===== src/rtl/axis_level_trigger_pkg.sv =====
// Shared types for the level/edge trigger stage: FSM state encoding and slope select values.
package axis_trigger_pkg;

    typedef enum logic [1:0] {
        IDLE    = 2'd0,
        ARMED   = 2'd1,
        HOLDOFF = 2'd2
    } trig_state_t;

    localparam logic SLOPE_RISING  = 1'b0;
    localparam logic SLOPE_FALLING = 1'b1;

endpackage


===== src/rtl/axis_level_trigger_if.sv =====
// AXI-Stream bundle used on both sides of the trigger stage; tuser is only produced on the master side.
interface axis_level_trigger_if #(
    parameter int DATA_WIDTH = 24
);
    logic [DATA_WIDTH-1:0]   tdata;
    logic [DATA_WIDTH/8-1:0] tstrb;
    logic                    tvalid;
    logic                    tlast;
    logic                    tuser;
    logic                    tready;

    modport master (output tdata, tstrb, tvalid, tlast, tuser, input tready);
    modport slave  (input tdata, tstrb, tvalid, tlast, output tready);
endinterface


===== src/rtl/axis_level_trigger_pipe_reg.sv =====
// Single-stage valid/ready register for a packed payload; full throughput, holds under back-pressure.
module axis_pipe_reg #(
    parameter int WIDTH = 8
) (
    input  logic             clk,
    input  logic             srst_n,
    input  logic             s_valid,
    output logic             s_ready,
    input  logic [WIDTH-1:0] s_payload,
    output logic             m_valid,
    input  logic             m_ready,
    output logic [WIDTH-1:0] m_payload
);
    logic             valid_reg;
    logic [WIDTH-1:0] payload_reg;

    assign s_ready   = !valid_reg || m_ready;
    assign m_valid   = valid_reg;
    assign m_payload = payload_reg;

    always_ff @(posedge clk) begin
        if (!srst_n) begin
            valid_reg   <= 1'b0;
            payload_reg <= '0;
        end else if (s_ready) begin
            valid_reg <= s_valid;
            if (s_valid) begin
                payload_reg <= s_payload;
            end
        end
    end
endmodule


===== src/rtl/axis_level_trigger.sv =====
// Pass-through AXI-Stream stage that tags the beat crossing a signed level and pulses trigger on its transfer.
// Optional hysteresis arming is enabled by defining AXIS_LEVEL_TRIGGER_HYST_EN.
module axis_level_trigger
    import axis_trigger_pkg::*;
#(
    parameter int DATA_WIDTH    = 24,
    parameter int HOLDOFF_WIDTH = 16
) (
    input  logic                     aclk,
    input  logic                     aresetn,
    input  logic                     arm,
    input  logic                     slope,
    input  logic [DATA_WIDTH-1:0]    level,
    input  logic [HOLDOFF_WIDTH-1:0] holdoff,
`ifdef AXIS_LEVEL_TRIGGER_HYST_EN
    input  logic [DATA_WIDTH-1:0]    hyst,
`endif
    axis_level_trigger_if.slave      s_axis,
    axis_level_trigger_if.master     m_axis,
    output logic                     trigger,
    output logic                     armed
);
    localparam int STRB_WIDTH    = DATA_WIDTH / 8;
    localparam int PAYLOAD_WIDTH = DATA_WIDTH + STRB_WIDTH + 2;

    trig_state_t                  state_reg, state_next;
    logic [HOLDOFF_WIDTH-1:0]     cnt_reg, cnt_next;
    logic signed [DATA_WIDTH-1:0] prev_reg;
    logic                         prev_ok_reg;
    logic                         armed_reg;

    logic                         accept;
    logic                         in_ready;
    logic signed [DATA_WIDTH-1:0] cur;
    logic signed [DATA_WIDTH-1:0] lvl;
    logic                         crossing;
    logic                         qualified;
    logic                         fire;

    logic                         pipe_valid;
    logic [PAYLOAD_WIDTH-1:0]     pipe_payload;

    assign accept = s_axis.tvalid && in_ready;
    assign cur    = s_axis.tdata;
    assign lvl    = level;

    // Edge detection needs a valid previous sample taken while armed or in holdoff.
    assign crossing = prev_ok_reg &&
                      ((slope == SLOPE_RISING) ? (prev_reg < lvl && cur >= lvl)
                                               : (prev_reg > lvl && cur <= lvl));

`ifdef AXIS_LEVEL_TRIGGER_HYST_EN
    logic                       primed_reg;
    logic signed [DATA_WIDTH:0] cur_ext, lvl_ext, hyst_ext, lo_thr, hi_thr;

    assign cur_ext  = {cur[DATA_WIDTH-1], cur};
    assign lvl_ext  = {lvl[DATA_WIDTH-1], lvl};
    assign hyst_ext = {1'b0, hyst};
    assign lo_thr   = lvl_ext - hyst_ext;
    assign hi_thr   = lvl_ext + hyst_ext;

    always_ff @(posedge aclk) begin
        if (!aresetn) begin
            primed_reg <= 1'b0;
        end else if (state_reg != ARMED && state_next == ARMED) begin
            primed_reg <= 1'b0;
        end else if (state_reg == ARMED && accept &&
                     ((slope == SLOPE_RISING) ? (cur_ext < lo_thr) : (cur_ext > hi_thr))) begin
            primed_reg <= 1'b1;
        end
    end

    assign qualified = crossing && primed_reg;
`else
    assign qualified = crossing;
`endif

    assign fire = (state_reg == ARMED) && accept && qualified;

    always_comb begin
        state_next = state_reg;
        cnt_next   = cnt_reg;
        case (state_reg)
            IDLE: begin
                if (arm) state_next = ARMED;
            end
            ARMED: begin
                if (fire) begin
                    state_next = HOLDOFF;
                    cnt_next   = holdoff;
                end
            end
            HOLDOFF: begin
                // An exhausted count releases after one cycle even with no beat flowing.
                if (cnt_reg == '0) begin
                    state_next = ARMED;
                end else if (accept) begin
                    cnt_next = cnt_reg - HOLDOFF_WIDTH'(1);
                end
            end
            default: state_next = IDLE;
        endcase
        if (!arm) state_next = IDLE;
    end

    always_ff @(posedge aclk) begin
        if (!aresetn) begin
            state_reg   <= IDLE;
            cnt_reg     <= '0;
            prev_reg    <= '0;
            prev_ok_reg <= 1'b0;
            armed_reg   <= 1'b0;
        end else begin
            state_reg <= state_next;
            cnt_reg   <= cnt_next;
            armed_reg <= (state_next == ARMED);
            if (accept) prev_reg <= cur;
            if (state_reg == IDLE) begin
                prev_ok_reg <= 1'b0;
            end else if (accept) begin
                prev_ok_reg <= 1'b1;
            end
        end
    end

    axis_pipe_reg #(
        .WIDTH (PAYLOAD_WIDTH)
    ) u_pipe (
        .clk       (aclk),
        .srst_n    (aresetn),
        .s_valid   (s_axis.tvalid),
        .s_ready   (in_ready),
        .s_payload ({fire, s_axis.tlast, s_axis.tstrb, s_axis.tdata}),
        .m_valid   (pipe_valid),
        .m_ready   (m_axis.tready),
        .m_payload (pipe_payload)
    );

    assign s_axis.tready = in_ready;
    assign m_axis.tvalid = pipe_valid;
    assign {m_axis.tuser, m_axis.tlast, m_axis.tstrb, m_axis.tdata} = pipe_payload;

    assign trigger = pipe_valid && m_axis.tready && pipe_payload[PAYLOAD_WIDTH-1];
    assign armed   = armed_reg;
endmodule


===== src/flat_wrapper.sv =====
// flat-port wrapper written by rule: the top's interface ports become plain ports
module axis_level_trigger_flat import axis_trigger_pkg::*;
#(
    parameter int DATA_WIDTH    = 24,
    parameter int HOLDOFF_WIDTH = 16
)
  (aclk, aresetn, arm, slope, level, holdoff, trigger, armed, s_axis_tdata, s_axis_tstrb, s_axis_tvalid, s_axis_tlast, s_axis_tready, m_axis_tdata, m_axis_tstrb, m_axis_tvalid, m_axis_tlast, m_axis_tuser, m_axis_tready);
  axis_level_trigger_if #(.DATA_WIDTH(DATA_WIDTH)) s_axis_i ();
  axis_level_trigger_if #(.DATA_WIDTH(DATA_WIDTH)) m_axis_i ();
  input  logic aclk;
  input  logic aresetn;
  input  logic arm;
  input  logic slope;
  input  logic [DATA_WIDTH-1:0] level;
  input  logic [HOLDOFF_WIDTH-1:0] holdoff;
  output logic trigger;
  output logic armed;
  input wire logic [$bits(s_axis_i.tdata)-1:0] s_axis_tdata;
  input wire logic [$bits(s_axis_i.tstrb)-1:0] s_axis_tstrb;
  input wire logic [$bits(s_axis_i.tvalid)-1:0] s_axis_tvalid;
  input wire logic [$bits(s_axis_i.tlast)-1:0] s_axis_tlast;
  output wire logic [$bits(s_axis_i.tready)-1:0] s_axis_tready;
  output wire logic [$bits(m_axis_i.tdata)-1:0] m_axis_tdata;
  output wire logic [$bits(m_axis_i.tstrb)-1:0] m_axis_tstrb;
  output wire logic [$bits(m_axis_i.tvalid)-1:0] m_axis_tvalid;
  output wire logic [$bits(m_axis_i.tlast)-1:0] m_axis_tlast;
  output wire logic [$bits(m_axis_i.tuser)-1:0] m_axis_tuser;
  input wire logic [$bits(m_axis_i.tready)-1:0] m_axis_tready;
  assign s_axis_i.tdata = s_axis_tdata;
  assign s_axis_i.tstrb = s_axis_tstrb;
  assign s_axis_i.tvalid = s_axis_tvalid;
  assign s_axis_i.tlast = s_axis_tlast;
  assign s_axis_tready = s_axis_i.tready;
  assign m_axis_tdata = m_axis_i.tdata;
  assign m_axis_tstrb = m_axis_i.tstrb;
  assign m_axis_tvalid = m_axis_i.tvalid;
  assign m_axis_tlast = m_axis_i.tlast;
  assign m_axis_tuser = m_axis_i.tuser;
  assign m_axis_i.tready = m_axis_tready;
  axis_level_trigger #(.DATA_WIDTH(DATA_WIDTH), .HOLDOFF_WIDTH(HOLDOFF_WIDTH)) u_core (.aclk(aclk), .aresetn(aresetn), .arm(arm), .slope(slope), .level(level), .holdoff(holdoff), .s_axis(s_axis_i), .m_axis(m_axis_i), .trigger(trigger), .armed(armed));
endmodule

===== config.mk =====
export PLATFORM = ihp-sg13g2
export DESIGN_NAME = axis_level_trigger_flat
export DESIGN_NICKNAME = d
export VERILOG_FILES = /design/src/rtl/axis_level_trigger_pkg.sv /design/src/rtl/axis_level_trigger_if.sv /design/src/rtl/axis_level_trigger_pipe_reg.sv /design/src/rtl/axis_level_trigger.sv /design/src/flat_wrapper.sv
export SDC_FILE = /design/constraint.sdc
export NUM_CORES = 1
export LEC_CHECK = 0
export ABC_AREA = 0
export BUFFER_PORTS_ARGS = -buffer_cell sg13g2_buf_2
export CAP_MARGIN = 20
export CORE_MARGIN = 24
export CORE_UTILIZATION = 63
export DETAILED_ROUTE_END_ITERATION = 8
export GPL_TIMING_DRIVEN = 0
export PLACE_DENSITY = 0.86
export SLEW_MARGIN = 30
export SYNTH_ARGS = -nofsm -noshare
export SYNTH_HDL_FRONTEND = slang
export SYNTH_HIERARCHICAL = 1
export SYNTH_SLANG_ARGS = --single-unit
export TNS_END_PERCENT = 30

===== constraint.sdc =====
create_clock -name aclk -period 3.6 [get_ports aclk]
set_input_delay 0 -clock aclk [delete_from_list [all_inputs] [get_ports aclk]]
set_output_delay 0 -clock aclk [all_outputs]
set_load 0.01 [all_outputs]

# == Yosys cells after proc, flatten, opt, wreduce, memory -nomap -nowiden ==
# Index checks and enable logic that the tools add are counted.
# totals
reg_bits,74
latch_bits,0
ramBits,0
mem_bits_ro,0
wordCells,44
mem_count,0
# classes
n_addsub,1
n_mul,0
div,0
order_cmp,4
eq_ne,6
shifts,0
mux,9
n_bitwise,1
reduce_logical,16
# op_table
operator,count
16-bit 2-to-1 mux,3
16-bit one-hot mux with 2 select lines,1
24-bit greater-or-equal comparator,1
24-bit > comparator,1
24-bit less-or-equal comparator,1
24-bit less-than comparator,1
16-bit logical NOT,1
"16-bit by 1-bit subtractor with 16-bit output, second input constant",1
1-bit logical AND,8
2-bit 2-to-1 mux,3
2-bit one-hot mux with 3 select lines,1
"2-bit by 1-bit == test with 1-bit output, second input constant",2
"2-bit by 1-bit != test with 1-bit output, second input constant",2
4-bit AND reduction,1
"2-bit == test, second input constant",1
2-bit logical NOT,1
"2-bit != test, second input constant",1
2-bit AND reduction,1
2-bit nonzero test,1
2-bit OR reduction,1
1-bit logical NOT,1
1-bit logical OR,1
1-bit 2-to-1 mux,1
1-bit inverter,1

# == Logic depth before layout (Yosys ltp) ==
# Gate-level depths: netlist of the first run.
# logic_depth
word_depth,9
depth_mapped,13

# == Modules after synthesis ==
# Netlist of the first run, hierarchy kept.
# modules_own_cells
module,n_inst,cells_each,area_per_inst_um2,seq_area_each_um2
axis_level_trigger,1,501,6546.1,2106.5
axis_pipe_reg,1,139,2503.9,1469.7

# == Least setup slack after synthesis of the first run ==
# No wires, ideal clock.
# synth_timing
path_type,reg2reg
from,"reg u_core.u_pipe.valid_reg, in the netlist u_core/u_pipe/m_valid"
to,reg u_core.cnt_reg[12]
setup_ns,0.127
arrival_time_ns,1.493
path_slack_ns,1.980
stages_incl_launch_ff,14
path_buffers,5
synth_period_minus_slack_ns,1.620
cell_sequence,dfrbpq_1 -> nand2b_2 -> buf_8 -> buf_1 -> buf_1 -> nand2_1 -> nor3_1 -> nand3_1 -> a221oi_1 -> or3_2 -> buf_4 -> buf_8 -> nand4_1 -> o21ai_1
# synth_between
elab_chain_len,7
word_cells_on_any_way,8
# synth_rtl
item,line_no,source
start: declaration,axis_level_trigger_pipe_reg.sv:14,logic valid_reg;
start signal: assignment,axis_level_trigger_pipe_reg.sv:26,valid_reg <= s_valid;
1-bit logical NOT *,axis_level_trigger_pipe_reg.sv:17,assign s_ready = !valid_reg || m_ready;
1-bit logical OR *,axis_level_trigger_pipe_reg.sv:17,
named net s_axis_tready,flat_wrapper.sv:22,output wire logic [$bits(s_axis_i.tready)-1:0] s_axis_tready;
1-bit logical AND *,axis_level_trigger.sv:43,assign accept = s_axis.tvalid && in_ready;
1-bit logical AND (2 in series),axis_level_trigger.sv:78,assign fire = (state_reg == ARMED) && accept && qualified;
2-bit by 1-bit != test with 1-bit output (no source line),--,
4-bit AND reduction (no source line) *,--,
end signal: assignment,axis_level_trigger.sv:115,cnt_reg <= cnt_next;
end: declaration,axis_level_trigger.sv:27,"logic [HOLDOFF_WIDTH-1:0] cnt_reg, cnt_next;"
# The timed path passes the listed nets; every way through them passes the cells marked *.
# A chain may end at the register's enable or synchronous reset.

# == Final worst setup path of the first run ==
# layout_timing
from,"reg u_core.u_pipe.valid_reg, in the netlist u_core/u_pipe/m_valid"
to,reg u_core.cnt_reg[5]
# layout_between
elab_chain_len,7
word_cells_on_any_way,8
# layout_rtl
item,line_no
1-bit logical NOT *,axis_level_trigger_pipe_reg.sv:17
1-bit logical OR *,axis_level_trigger_pipe_reg.sv:17
1-bit logical AND *,axis_level_trigger.sv:43
1-bit logical AND (2 in series),axis_level_trigger.sv:78
2-bit by 1-bit != test with 1-bit output (no source line),--
4-bit AND reduction (no source line) *,--
# Every way passes the cells marked *; elsewhere a longest branch is shown, timed or not.

==> reports/results.ini, run 1 <==
[worst_setup_path]
critPathCaptureType=flip-flop
start_kind=flip-flop
regToRegEndpoint=u_core/cnt_reg[5]$_SDFFE_PN0P_
cp.required_ns=3.80
startpoint=u_core/u_pipe/m_valid$_SDFFE_PN0P_
worst-setup-path-type=flip-flop to flip-flop
cp_max_fo=8
r2r_cells=17
r2r_start=u_core/u_pipe/m_valid$_SDFFE_PN0P_
regToRegSetupSlack_ns=1.06
crit_end=u_core/cnt_reg[5]$_SDFFE_PN0P_
cp.arrival_ns=2.74

[die]
dieWidth_um=167.9
start_util_pct=64.62
rows=31
core_area_um2=14010
design.portCount=107
taps=0
die_area_um2=28180
die_h_um=167.9

[synthesis]
syn_avg_cell_area_um2=14.14
synthMuxAreaShare_pct=0.6015
synth_comb_area_leader=simple AND/OR/NAND/NOR gates
yosys-top-cells-area=dfrbpq_1, o21ai_1, nand2_1
yosysSeqAreaShare_pct=39.52
synthDistinctLibCells=34
synth_top_area_share_pct=39.52
syn-cell-area_um2=9050
synth_cells=640
synth-simple-area-share_pct=34.36
synth_xor_area_share_pct=3.529
synth_compound_area_share_pct=14.31
ys_seq_elements=73
yosysTopAreaCell=dfrbpq_1
ys_warn_count=5

[drt]
routed_wl_um=24990
drc=0
drt_pass1_iterations=8
routedWlPerCell_um=26.96
dr.first_iter.drc_count=557
detail-route-antenna-nets=0
vias_per_cell=6.439
via_count=5969

[sta]
timing.final.ws_setup_ns=1.058
fin_crit_sh_pct=70.63
finalHoldViolCount=0
slew_headroom_pct=85.79
whs_ns=0.1318
drv_fanout=1
fmax_mhz=393.3
finalSetupViolations=0
rsz0062_at_grt=false
tns_ns=0
fin_crit_ns=2.543
finalMaxSlewViolations=0
worstMarginPinSlew_ns=0.3562
fin_worst_skew_ns=0.004714

[hold_path]
hp-class=primary input to flip-flop
min_from=slope

[clock_network]
insertion_delay_ns=0.33
cts_sinks=73
ctsResizeCount=0
htreeDepth=4
cts_buffers=17
clk_path_buf_depth=2
postCtsSetupBuffers=0
path_clk_slew_ns=0.03
root_buffer=buf_4
cts_tree=done

[placed_design]
hpwl_um=18360
port_buffers=104
postPlaceCellArea_um2=10780
dp_cells=852
gp_congestion=0.5425
post-place-ws_ns=1.147

[outcome]
violations=max-fanout violations
run_status=finished with violations

[global_route]
first_global_vias=5656
grt_max_degree=17
grt_pass1_wl_um=38690
grt_overflow_total=0
grt.busiest_layer=Metal2
grt_use_metal4_pct=0.8244
grtUsageTotal_pct=11.92
grtUsagemetal2_pct=31.18
gr-usage-metal3_pct=17.33
antenna_found_initial=0

[finish]
final_cells=927
diodes=0
fill_cells=513
final_common_cell=buf_2
fin_area_um2=12040
final_cell_mix=buf_2, nand2_1, dfrbpq_1, tiehi, o21ai_1
drive_gt1_share_pct=15.75
area_growth_pct=33.04
final_nets=996
largest_reg_flops=29

[power_and_ir_drop]
peakVddDrop_v=0.003921
p_leak_nw=216.4
clockPowerShare_pct=27.1
p_switching_uw=456.6
swShare_pct=21.43
intPower_mw=1.673
cellPowerDensity_nw_per_um2=176.9
comb_power_share_pct=17.6
pwr-share-seq_pct=55.3

[run]
drv_cap=0

-- power groups by stage --
stage / Clock (mW) / Sequential, mW / Combinational [mW]
after floorplan: 0 / 1.19 / 0.205
final: 0.577 / 1.18 / 0.374
after detailed placement: 0 / 1.19 / 0.325
after CTS: 0.579 / 1.18 / 0.360
after global routing: 0.612 / 1.18 / 0.406
after global placement: 0 / 1.19 / 0.303
-- Yosys cell counts --
library cell and n:
tiehi 2, o21ai_1 72, nand3b_1 2, a21oi_1 38, or4_1 3, buf_8 5
nand3_1 33, nand2_1 88, mux2_1 3, a21o_1 6, buf_16 1, nand2b_1 41
nand2b_2 1, and3_1 21, xor2_1 16, or2_1 1, buf_2 6, and2_2 1
or3_2 1, buf_1 30, and2_1 2, dfrbpq_1 73, nor4_1 8, xnor2_1 6
nor2_1 12, nor3_1 12, nor2b_1 40, nor4_2 4, buf_4 6, a22oi_1 7
a221oi_1 10, nand4_1 54, inv_1 29, or3_1 6
-- how the worst min path moves through the flow --
stage	to	cells after the start
2_1_floorplan	trigger	1
3_3_place_gp	u_core/state_reg[1]$_SDFF_PN0_	3
3_5_place_dp	u_core/u_pipe/m_payload[24]$_SDFFE_PN0P_	3
4_1_cts	u_core/u_pipe/m_payload[28]$_SDFFE_PN0P_	6
5_1_grt	u_core/cnt_reg[8]$_SDFFE_PN0P_	6
6_report	u_core/cnt_reg[8]$_SDFFE_PN0P_	6
-- per-stage QoR --
stage / power (mW) / util (%)
floorplan: 1.391 / -
global placement: 1.489 / 75.04
detailed placement: 1.514 / 76.95
CTS: 2.118 / 85.97
global route: 2.200 / 85.97
finish: 2.130 / 85.97
-- critical path, stage by stage (launching register included) --
cell	delay, ns
dfrbpq_1	0.19
nand2b_2	0.05
buf_8	0.08
buf_1	0.12
buf_1	0.18
buf_1	0.19
nand2_1	0.11
buf_1	0.11
buf_1	0.15
or2_1	0.15
and3_1	0.09
o21ai_1	0.07
buf_4	0.15
buf_1	0.20
buf_16	0.13
buf_1	0.18
nand4_1	0.18
o21ai_1	0.08
-- area by class of cell --
| class | count | area (µm²) | share of cell area (%) |
|---|---|---|---|
| Inverter | 29 | 157.9 | 1.311 |
| Buffer | 48 | 522.5 | 4.340 |
| Sequential cell | 73 | 3576 | 29.70 |
| Multi-Input combinational cell | 488 | 4779 | 39.69 |
| Timing Repair Buffer | 192 | 2045 | 16.98 |
| Clock inverter | 7 | 38.10 | 0.3165 |
| Clock buffer | 17 | 391.9 | 3.255 |
| Tie cell | 73 | 529.8 | 4.400 |
-- logic make-up (layout without fill, tap and decap cells) --
logic type                Yosys count  count (layout)
AOI/OAI and AO/OA                 133             133
other                               2              73
buffers and inverters              77             293
and+or+nand+nor                   330             330
xor gates and xnor gates           22              22
DFF                                73              73
muxes                               3               3
-- metal layers --
metal / vias to the layer above / wire [µm]
Metal5: - / 66
Metal4: 7 / 2493
Metal3: 437 / 10360
Metal2: 2725 / 12080
Metal1: 2800 / -
-- repair_timing --
item / in CTS / in global routing
setup endpoints to repair: 0 / 0
hold buffers: 51 / 0
hold endpoints to repair: 70 / 0
No activity file was read; power rests on OpenSTA's default activity.
==> inputs of run 2 (changes only) <==
--- a/config.mk
+++ b/config.mk
@@ -5,14 +5,14 @@
 export SDC_FILE = /design/constraint.sdc
 export NUM_CORES = 1
 export LEC_CHECK = 0
-export ABC_AREA = 0
+export ABC_AREA = 1
 export BUFFER_PORTS_ARGS = -buffer_cell sg13g2_buf_2
 export CAP_MARGIN = 20
 export CORE_MARGIN = 24
-export CORE_UTILIZATION = 63
+export CORE_UTILIZATION = 53
 export DETAILED_ROUTE_END_ITERATION = 8
 export GPL_TIMING_DRIVEN = 0
-export PLACE_DENSITY = 0.86
+export PLACE_DENSITY = 0.77
 export SLEW_MARGIN = 30
 export SYNTH_ARGS = -nofsm -noshare
 export SYNTH_HDL_FRONTEND = slang
==> constraint.sdc (replaced) <==
create_clock -name aclk -period 2.1 [get_ports aclk]
set_input_delay 0 -clock aclk [delete_from_list [all_inputs] [get_ports aclk]]
set_output_delay 0 -clock aclk [all_outputs]
set_load 0.01 [all_outputs]
==> reports/results.ini, run 2 <==
[outcome]
run_status=finished with violations
violations=max-fanout violations

[global_route]
grt_overflow_total=0  ; unchanged
antenna_found_initial=0  ; unchanged
grt_pass1_wl_um=34150  ; -12%
grt_max_degree=17  ; unchanged
first_global_vias=5399  ; -4.5%
grtUsageTotal_pct=9.399  ; -2.5 points

[clock_network]
htreeDepth=4  ; unchanged
clk_path_buf_depth=2  ; unchanged
path_clk_slew_ns=0.04  ; about the same
cts_buffers=17  ; unchanged
cts_tree=done
root_buffer=buf_4
cts_sinks=73  ; unchanged
insertion_delay_ns=0.34  ; about the same

[die]
dieWidth_um=178.4  ; +6.3%
taps=0  ; unchanged
design.portCount=107  ; unchanged
die_area_um2=31830  ; +13%
core_area_um2=16230  ; +16%
rows=33  ; +6.5%
start_util_pct=55.54  ; -9.1 points
die_h_um=178.4  ; +6.3%

[sta]
slew_headroom_pct=89.20  ; +3.4 points
finalHoldViolCount=0  ; unchanged
finalSetupViolations=0  ; unchanged
drv_fanout=1  ; unchanged
finalMaxSlewViolations=0  ; unchanged
rsz0062_at_grt=true
fin_crit_ns=2.038  ; -0.5044 ns
fin_worst_skew_ns=0.003728  ; -0.0009860 ns
fmax_mhz=490.7  ; +25%
tns_ns=0  ; unchanged
worstMarginPinSlew_ns=0.2709  ; -0.08537 ns
fin_crit_sh_pct=97.05  ; +26 points
whs_ns=0.04940  ; -0.08238 ns

[worst_setup_path]
r2r_cells=26  ; +9
start_kind=flip-flop
critPathCaptureType=flip-flop
cp.arrival_ns=2.25  ; -0.49 ns
cp.required_ns=2.32  ; -1.48 ns
worst-setup-path-type=flip-flop to flip-flop
cp_max_fo=3  ; -5

[synthesis]
post-synth-top-count-cell=nand2_1
synth_top_area_share_pct=39.69  ; +0.17 points
syn_avg_cell_area_um2=12.91  ; -8.7%
syn-cell-area_um2=9012  ; -0.42%
yosysSeqAreaShare_pct=39.69  ; +0.17 points
synthDistinctLibCells=32  ; -5.9%
ys_warn_count=5  ; unchanged
synth_cells=698  ; +9.1%
ys_seq_elements=73  ; unchanged
yosys-top-cells-count=nand2_1, inv_1, dfrbpq_1, o21ai_1, nor2b_1
synth_ff_type=dfrbpq_1
yosysTopAreaCell=dfrbpq_1
yosys-top-cells-area=dfrbpq_1, nand2_1, inv_1

[finish]
final_cell_mix=inv_1, nand2_1, buf_2
regArea_um2=3580  ; +0.10%
largest_reg_flops=29  ; unchanged
area_growth_pct=35.58
fill_cells=760  ; +48%
final_cells=1016  ; +9.6%
drive_gt1_share_pct=20.18  ; +4.4 points
multi_input_area_um2=4458  ; -6.7%
final_nets=1085  ; +8.9%
diodes=0  ; unchanged
final_common_cell=inv_1

[power_and_ir_drop]
cellPowerDensity_nw_per_um2=305.8  ; +73%
p_leak_nw=333.8  ; +54%
peakVddDrop_v=0.005408  ; +38%
finalPower_mw=3.736  ; +75%

[hold_path]
holdPathStages=5  ; -1
hp-class=primary input to flip-flop

[drt]
via_count=5469  ; -8.4%
metal3_length_um=9494  ; -8.3%
wl_metal2_um=11940  ; -1.1%
detail-route-antenna-nets=0  ; unchanged
routed_wl_um=22720  ; -9.1%
drt_pass1_iterations=5  ; -3
wl_metal4_um=1232  ; -51%
dr.first_iter.drc_count=429  ; -23%
drc=0  ; unchanged
routedWlPerCell_um=22.36  ; -17%
vias_per_cell=5.383  ; -16%

[placed_design]
hpwl_um=17110  ; -6.8%
port_buffers=105  ; +0.96%
dp_cells=902  ; +5.9%
gp_congestion=0.5300  ; -2.3%

[run]
drv_cap=0  ; unchanged

-- run 2: final timing paths --
kind,end,from,slack (ns)
min reg2reg,u_core/prev_reg[23]$_SDFFE_PN0P_,u_core/prev_reg[23]$_SDFFE_PN0P_,0.30
max reg2reg,u_core/cnt_reg[6]$_SDFFE_PN0P_,u_core/cnt_reg[1]$_SDFFE_PN0P_,0.06
max,u_core/cnt_reg[6]$_SDFFE_PN0P_,u_core/cnt_reg[1]$_SDFFE_PN0P_,0.06
min,u_core/u_pipe/m_valid$_SDFFE_PN0P_,m_axis_tready,0.05
-- run 2: worst max-delay path, cell delays in order (launching register included) --
cell and delay, ns:
dfrbpq_2 0.19, nor3_2 0.11, inv_2 0.05, nor2_2 0.06
inv_2 0.04, nor2_2 0.06, inv_2 0.05, nor2_2 0.09
nand2b_2 0.08, buf_2 0.09, buf_1 0.07, buf_1 0.06
buf_1 0.07, buf_1 0.08, buf_1 0.06, buf_1 0.07
buf_1 0.07, buf_1 0.07, buf_1 0.06, buf_1 0.06
buf_1 0.07, buf_1 0.08, nand3_1 0.05, o21ai_1 0.06
nand4_1 0.05, nand2_1 0.06, nor2_1 0.07
-- run 2: logic make-up (layout without fill, tap and decap cells) --
group | after synthesis | count (layout) | share of synthesized area, %
and+or+nand+nor | 343 | 343 | 34.43
buffers and inverters | 147 | 394 | 11.07
AOI/OAI and AO/OA | 122 | 122 | 12.88
DFF | 73 | 73 | 39.69
xor gates and xnor gates | 11 | 11 | 1.772
other | 2 | 73 | 0.1611
-- run 2: routing by layer --
metal | global-route usage, % | share of wire, % | vias to the layer above
Metal5 | 0 | 0.22 | -
Metal2 | 23.62 | 53 | 2425
Metal4 | 0.3426 | 5.4 | 6
Metal3 | 14.68 | 42 | 202
Metal1 | - | - | 2836
-- run 2: area by class of cell --
type	count	area share, %
buffer	31	2.807
clock buffer	17	3.208
clock inverter	7	0.3118
inverter	115	5.168
multi-input combinational	476	36.49
sequential	73	29.30
tie	73	4.336
timing repair buffer	224	18.38
-- run 2: power by group --
| part | total [mW] | switching [mW] | internal, mW |
|---|---|---|---|
| combinational | 0.704 | 0.357 | 0.347 |
| sequential | 2.03 | 0.0386 | 2.00 |
| clock | 0.998 | 0.413 | 0.584 |
| total | 3.74 | 0.809 | 2.93 |
-- run 2: repair_timing --
action                                 in CTS  in global routing
hold buffers                               41                  0
endpoints found under the hold margin      67                  0
gates cloned                                0                  0
resized for setup                           4                 14
setup endpoints to repair                   8                 15
setup buffers                               3                 53
pin swaps                                   3                 23
-- run 2: metrics by stage --
step	cell area, µm²	setup WS [ns]	util (%)
final	12220	0.06191	75.30
after global routing	12220	-0.1076	75.30
after CTS	11820	0.001364	72.82
after detailed placement	10680	-0.1922	65.84
after global placement	10480	0.1331	64.59
after floorplan	9527	0.3101	-
==> inputs of run 3 (changes only) <==
--- a/config.mk
+++ b/config.mk
@@ -8,7 +8,6 @@
 export ABC_AREA = 1
 export BUFFER_PORTS_ARGS = -buffer_cell sg13g2_buf_2
 export CAP_MARGIN = 20
-export CORE_MARGIN = 24
 export CORE_UTILIZATION = 53
 export DETAILED_ROUTE_END_ITERATION = 8
 export GPL_TIMING_DRIVEN = 0
==> reports/results.ini, run 3 (synthesis gave the netlist of run 2 again) <==
[sta]
rsz0062_at_grt=true
finalSetupViolations=2  ; +2
fin_crit_sh_pct=103.0  ; +6.0 points
slew_headroom_pct=89.20  ; about the same
drv_fanout=1  ; unchanged
fmax_mhz=462.2  ; -5.8%
fin_worst_skew_ns=0.005086  ; +0.001358 ns
worstMarginPinSlew_ns=0.2708  ; -0.00006890 ns
timing.final.ws_setup_ns=-0.06338  ; -0.1253 ns
finalMaxSlewViolations=0  ; unchanged
fin_crit_ns=2.163  ; +0.1253 ns
finalHoldViolCount=0  ; unchanged

[die]
taps=0  ; unchanged
design.portCount=107  ; unchanged
rows=34  ; +3.0%
core_area_um2=16720  ; +3.0%
start_util_pct=53.91  ; -1.6 points
die_h_um=165.4  ; -7.3%
die_area_um2=27360  ; -14%
dieWidth_um=165.4  ; -7.3%

[worst_setup_path]
critPathCaptureType=flip-flop
crit_slowest_cell=dfrbpq_2
max_stage_delay_ns=0.20  ; about the same
worst-setup-path-type=flip-flop to flip-flop
cp_max_fo=3  ; unchanged
cp.arrival_ns=2.38  ; +0.13 ns
start_kind=flip-flop
cpMostUsedCell=buf_1
cp.required_ns=2.31  ; about the same

[power_and_ir_drop]
cellPowerDensity_nw_per_um2=305.6  ; about the same
p_leak_nw=362.6  ; +8.6%
peakVddDrop_v=0.005144  ; -4.9%
finalPower_mw=3.753  ; +0.45%

[finish]
diodes=0  ; unchanged
final_nets=1095  ; +0.92%
final_common_cell=inv_1
largest_reg_flops=29  ; unchanged
final_util_pct=73.46  ; -1.8 points
drive_gt1_share_pct=20.18  ; about the same
final_cell_mix=inv_1, nand2_1, buf_2
area_growth_pct=36.28

[run]
drv_cap=0  ; unchanged

[drt]
routedWlPerCell_um=22.04  ; -1.5%
vias_per_cell=5.492  ; +2.0%
routed_wl_um=22610  ; -0.49%
drt_pass1_iterations=5  ; unchanged
detail-route-antenna-nets=0  ; unchanged
drc=0  ; unchanged
via_count=5635  ; +3.0%
dr.first_iter.drc_count=357  ; -17%

[clock_network]
path_clk_slew_ns=0.04  ; about the same
htreeDepth=4  ; unchanged
insertion_delay_ns=0.33  ; about the same
cts_tree=done
root_buffer=buf_4
clk_path_buf_depth=2  ; unchanged
cts_buffers=17  ; unchanged
cts_sinks=73  ; unchanged

[placed_design]
gp_congestion=0.5364  ; +1.2%
hpwl_um=15910  ; -7.0%
port_buffers=105  ; unchanged

[global_route]
grt_pass1_wl_um=32230  ; -5.6%
grtUsageTotal_pct=10.35  ; +0.95 points
grt_overflow_total=0  ; unchanged
grt_use_metal4_pct=0.05057  ; -0.29 points
gr-usage-metal3_pct=16.05  ; +1.4 points
antenna_found_initial=0  ; unchanged
grt.busiest_layer=Metal2
grt_max_degree=17  ; unchanged
grtUsagemetal2_pct=26.42  ; +2.8 points
first_global_vias=5204  ; -3.6%

[outcome]
run_status=finished with violations
violations=max-fanout violations, negative setup slack

[hold_path]
hp-class=primary input to flip-flop

[run 3: worst max-delay path: cells and delay by family, from the launching register on]
family / cells / cell delay [ns]
buffers and inverters: 20 / 1.33
flip-flops: 1 / 0.20
AO/OA/AOI/OAI: 1 / 0.06
AND/OR/NAND/NOR: 7 / 0.44
[run 3: final timing paths]
kind         cells past startpoint                       startpoint  slack (ns)                              end
max                             28   u_core/cnt_reg[1]$_SDFFE_PN0P_       -0.06   u_core/cnt_reg[4]$_SDFFE_PN0P_
min                              5                       holdoff[4]        0.01   u_core/cnt_reg[4]$_SDFFE_PN0P_
max reg2reg                     28   u_core/cnt_reg[1]$_SDFFE_PN0P_       -0.06   u_core/cnt_reg[4]$_SDFFE_PN0P_
min reg2reg                      2  u_core/prev_reg[9]$_SDFFE_PN0P_        0.31  u_core/prev_reg[9]$_SDFFE_PN0P_
[run 3: area by class of cell]
cell class,instances,area [µm²]
multi-input combinational,476,4467
fill,777,4436
sequential,73,3580
timing repair buffer,234,2301
inverter,115,631.4
tie,73,529.8
clock buffer,17,391.9
buffer,31,342.9
clock inverter,7,38.10
[run 3: report_power, final]
group	switching, mW	total (mW)	internal (mW)
clock	0.409	0.993	0.584
combinational	0.369	0.727	0.358
sequential	0.0382	2.03	2.00
total	0.816	3.75	2.94
[run 3: per-stage QoR]
step                instances  setup TNS (ns)  setup WS [ns]  hold slack [ns]  area (µm²)
CTS                       971               0        0.01740         0.005149       11810
detailed placement        902          -1.443        -0.1952           0.1828       10680
finish                   1026        -0.08546       -0.06338          0.01414       12280
floorplan                 769               0         0.3101          0.07993        9527
global route             1026          -1.535        -0.1911         0.007706       12280
global placement          874               0         0.1362           0.1706       10480
[run 3: metal layers]
layer,up-vias,wire length (µm)
Metal5,-,0
Metal4,0,1362
Metal3,253,9401
Metal2,2526,11850
Metal1,2856,-
[run 3: timing repair]
item / CTS / global route
gates resized for setup: 4 / 15
setup buffers: 5 / 63
setup endpoints to repair: 8 / 17
hold buffers: 40 / 0
endpoints found under the hold margin: 65 / 0
gates cloned: 0 / 0
pin swaps: 1 / 16
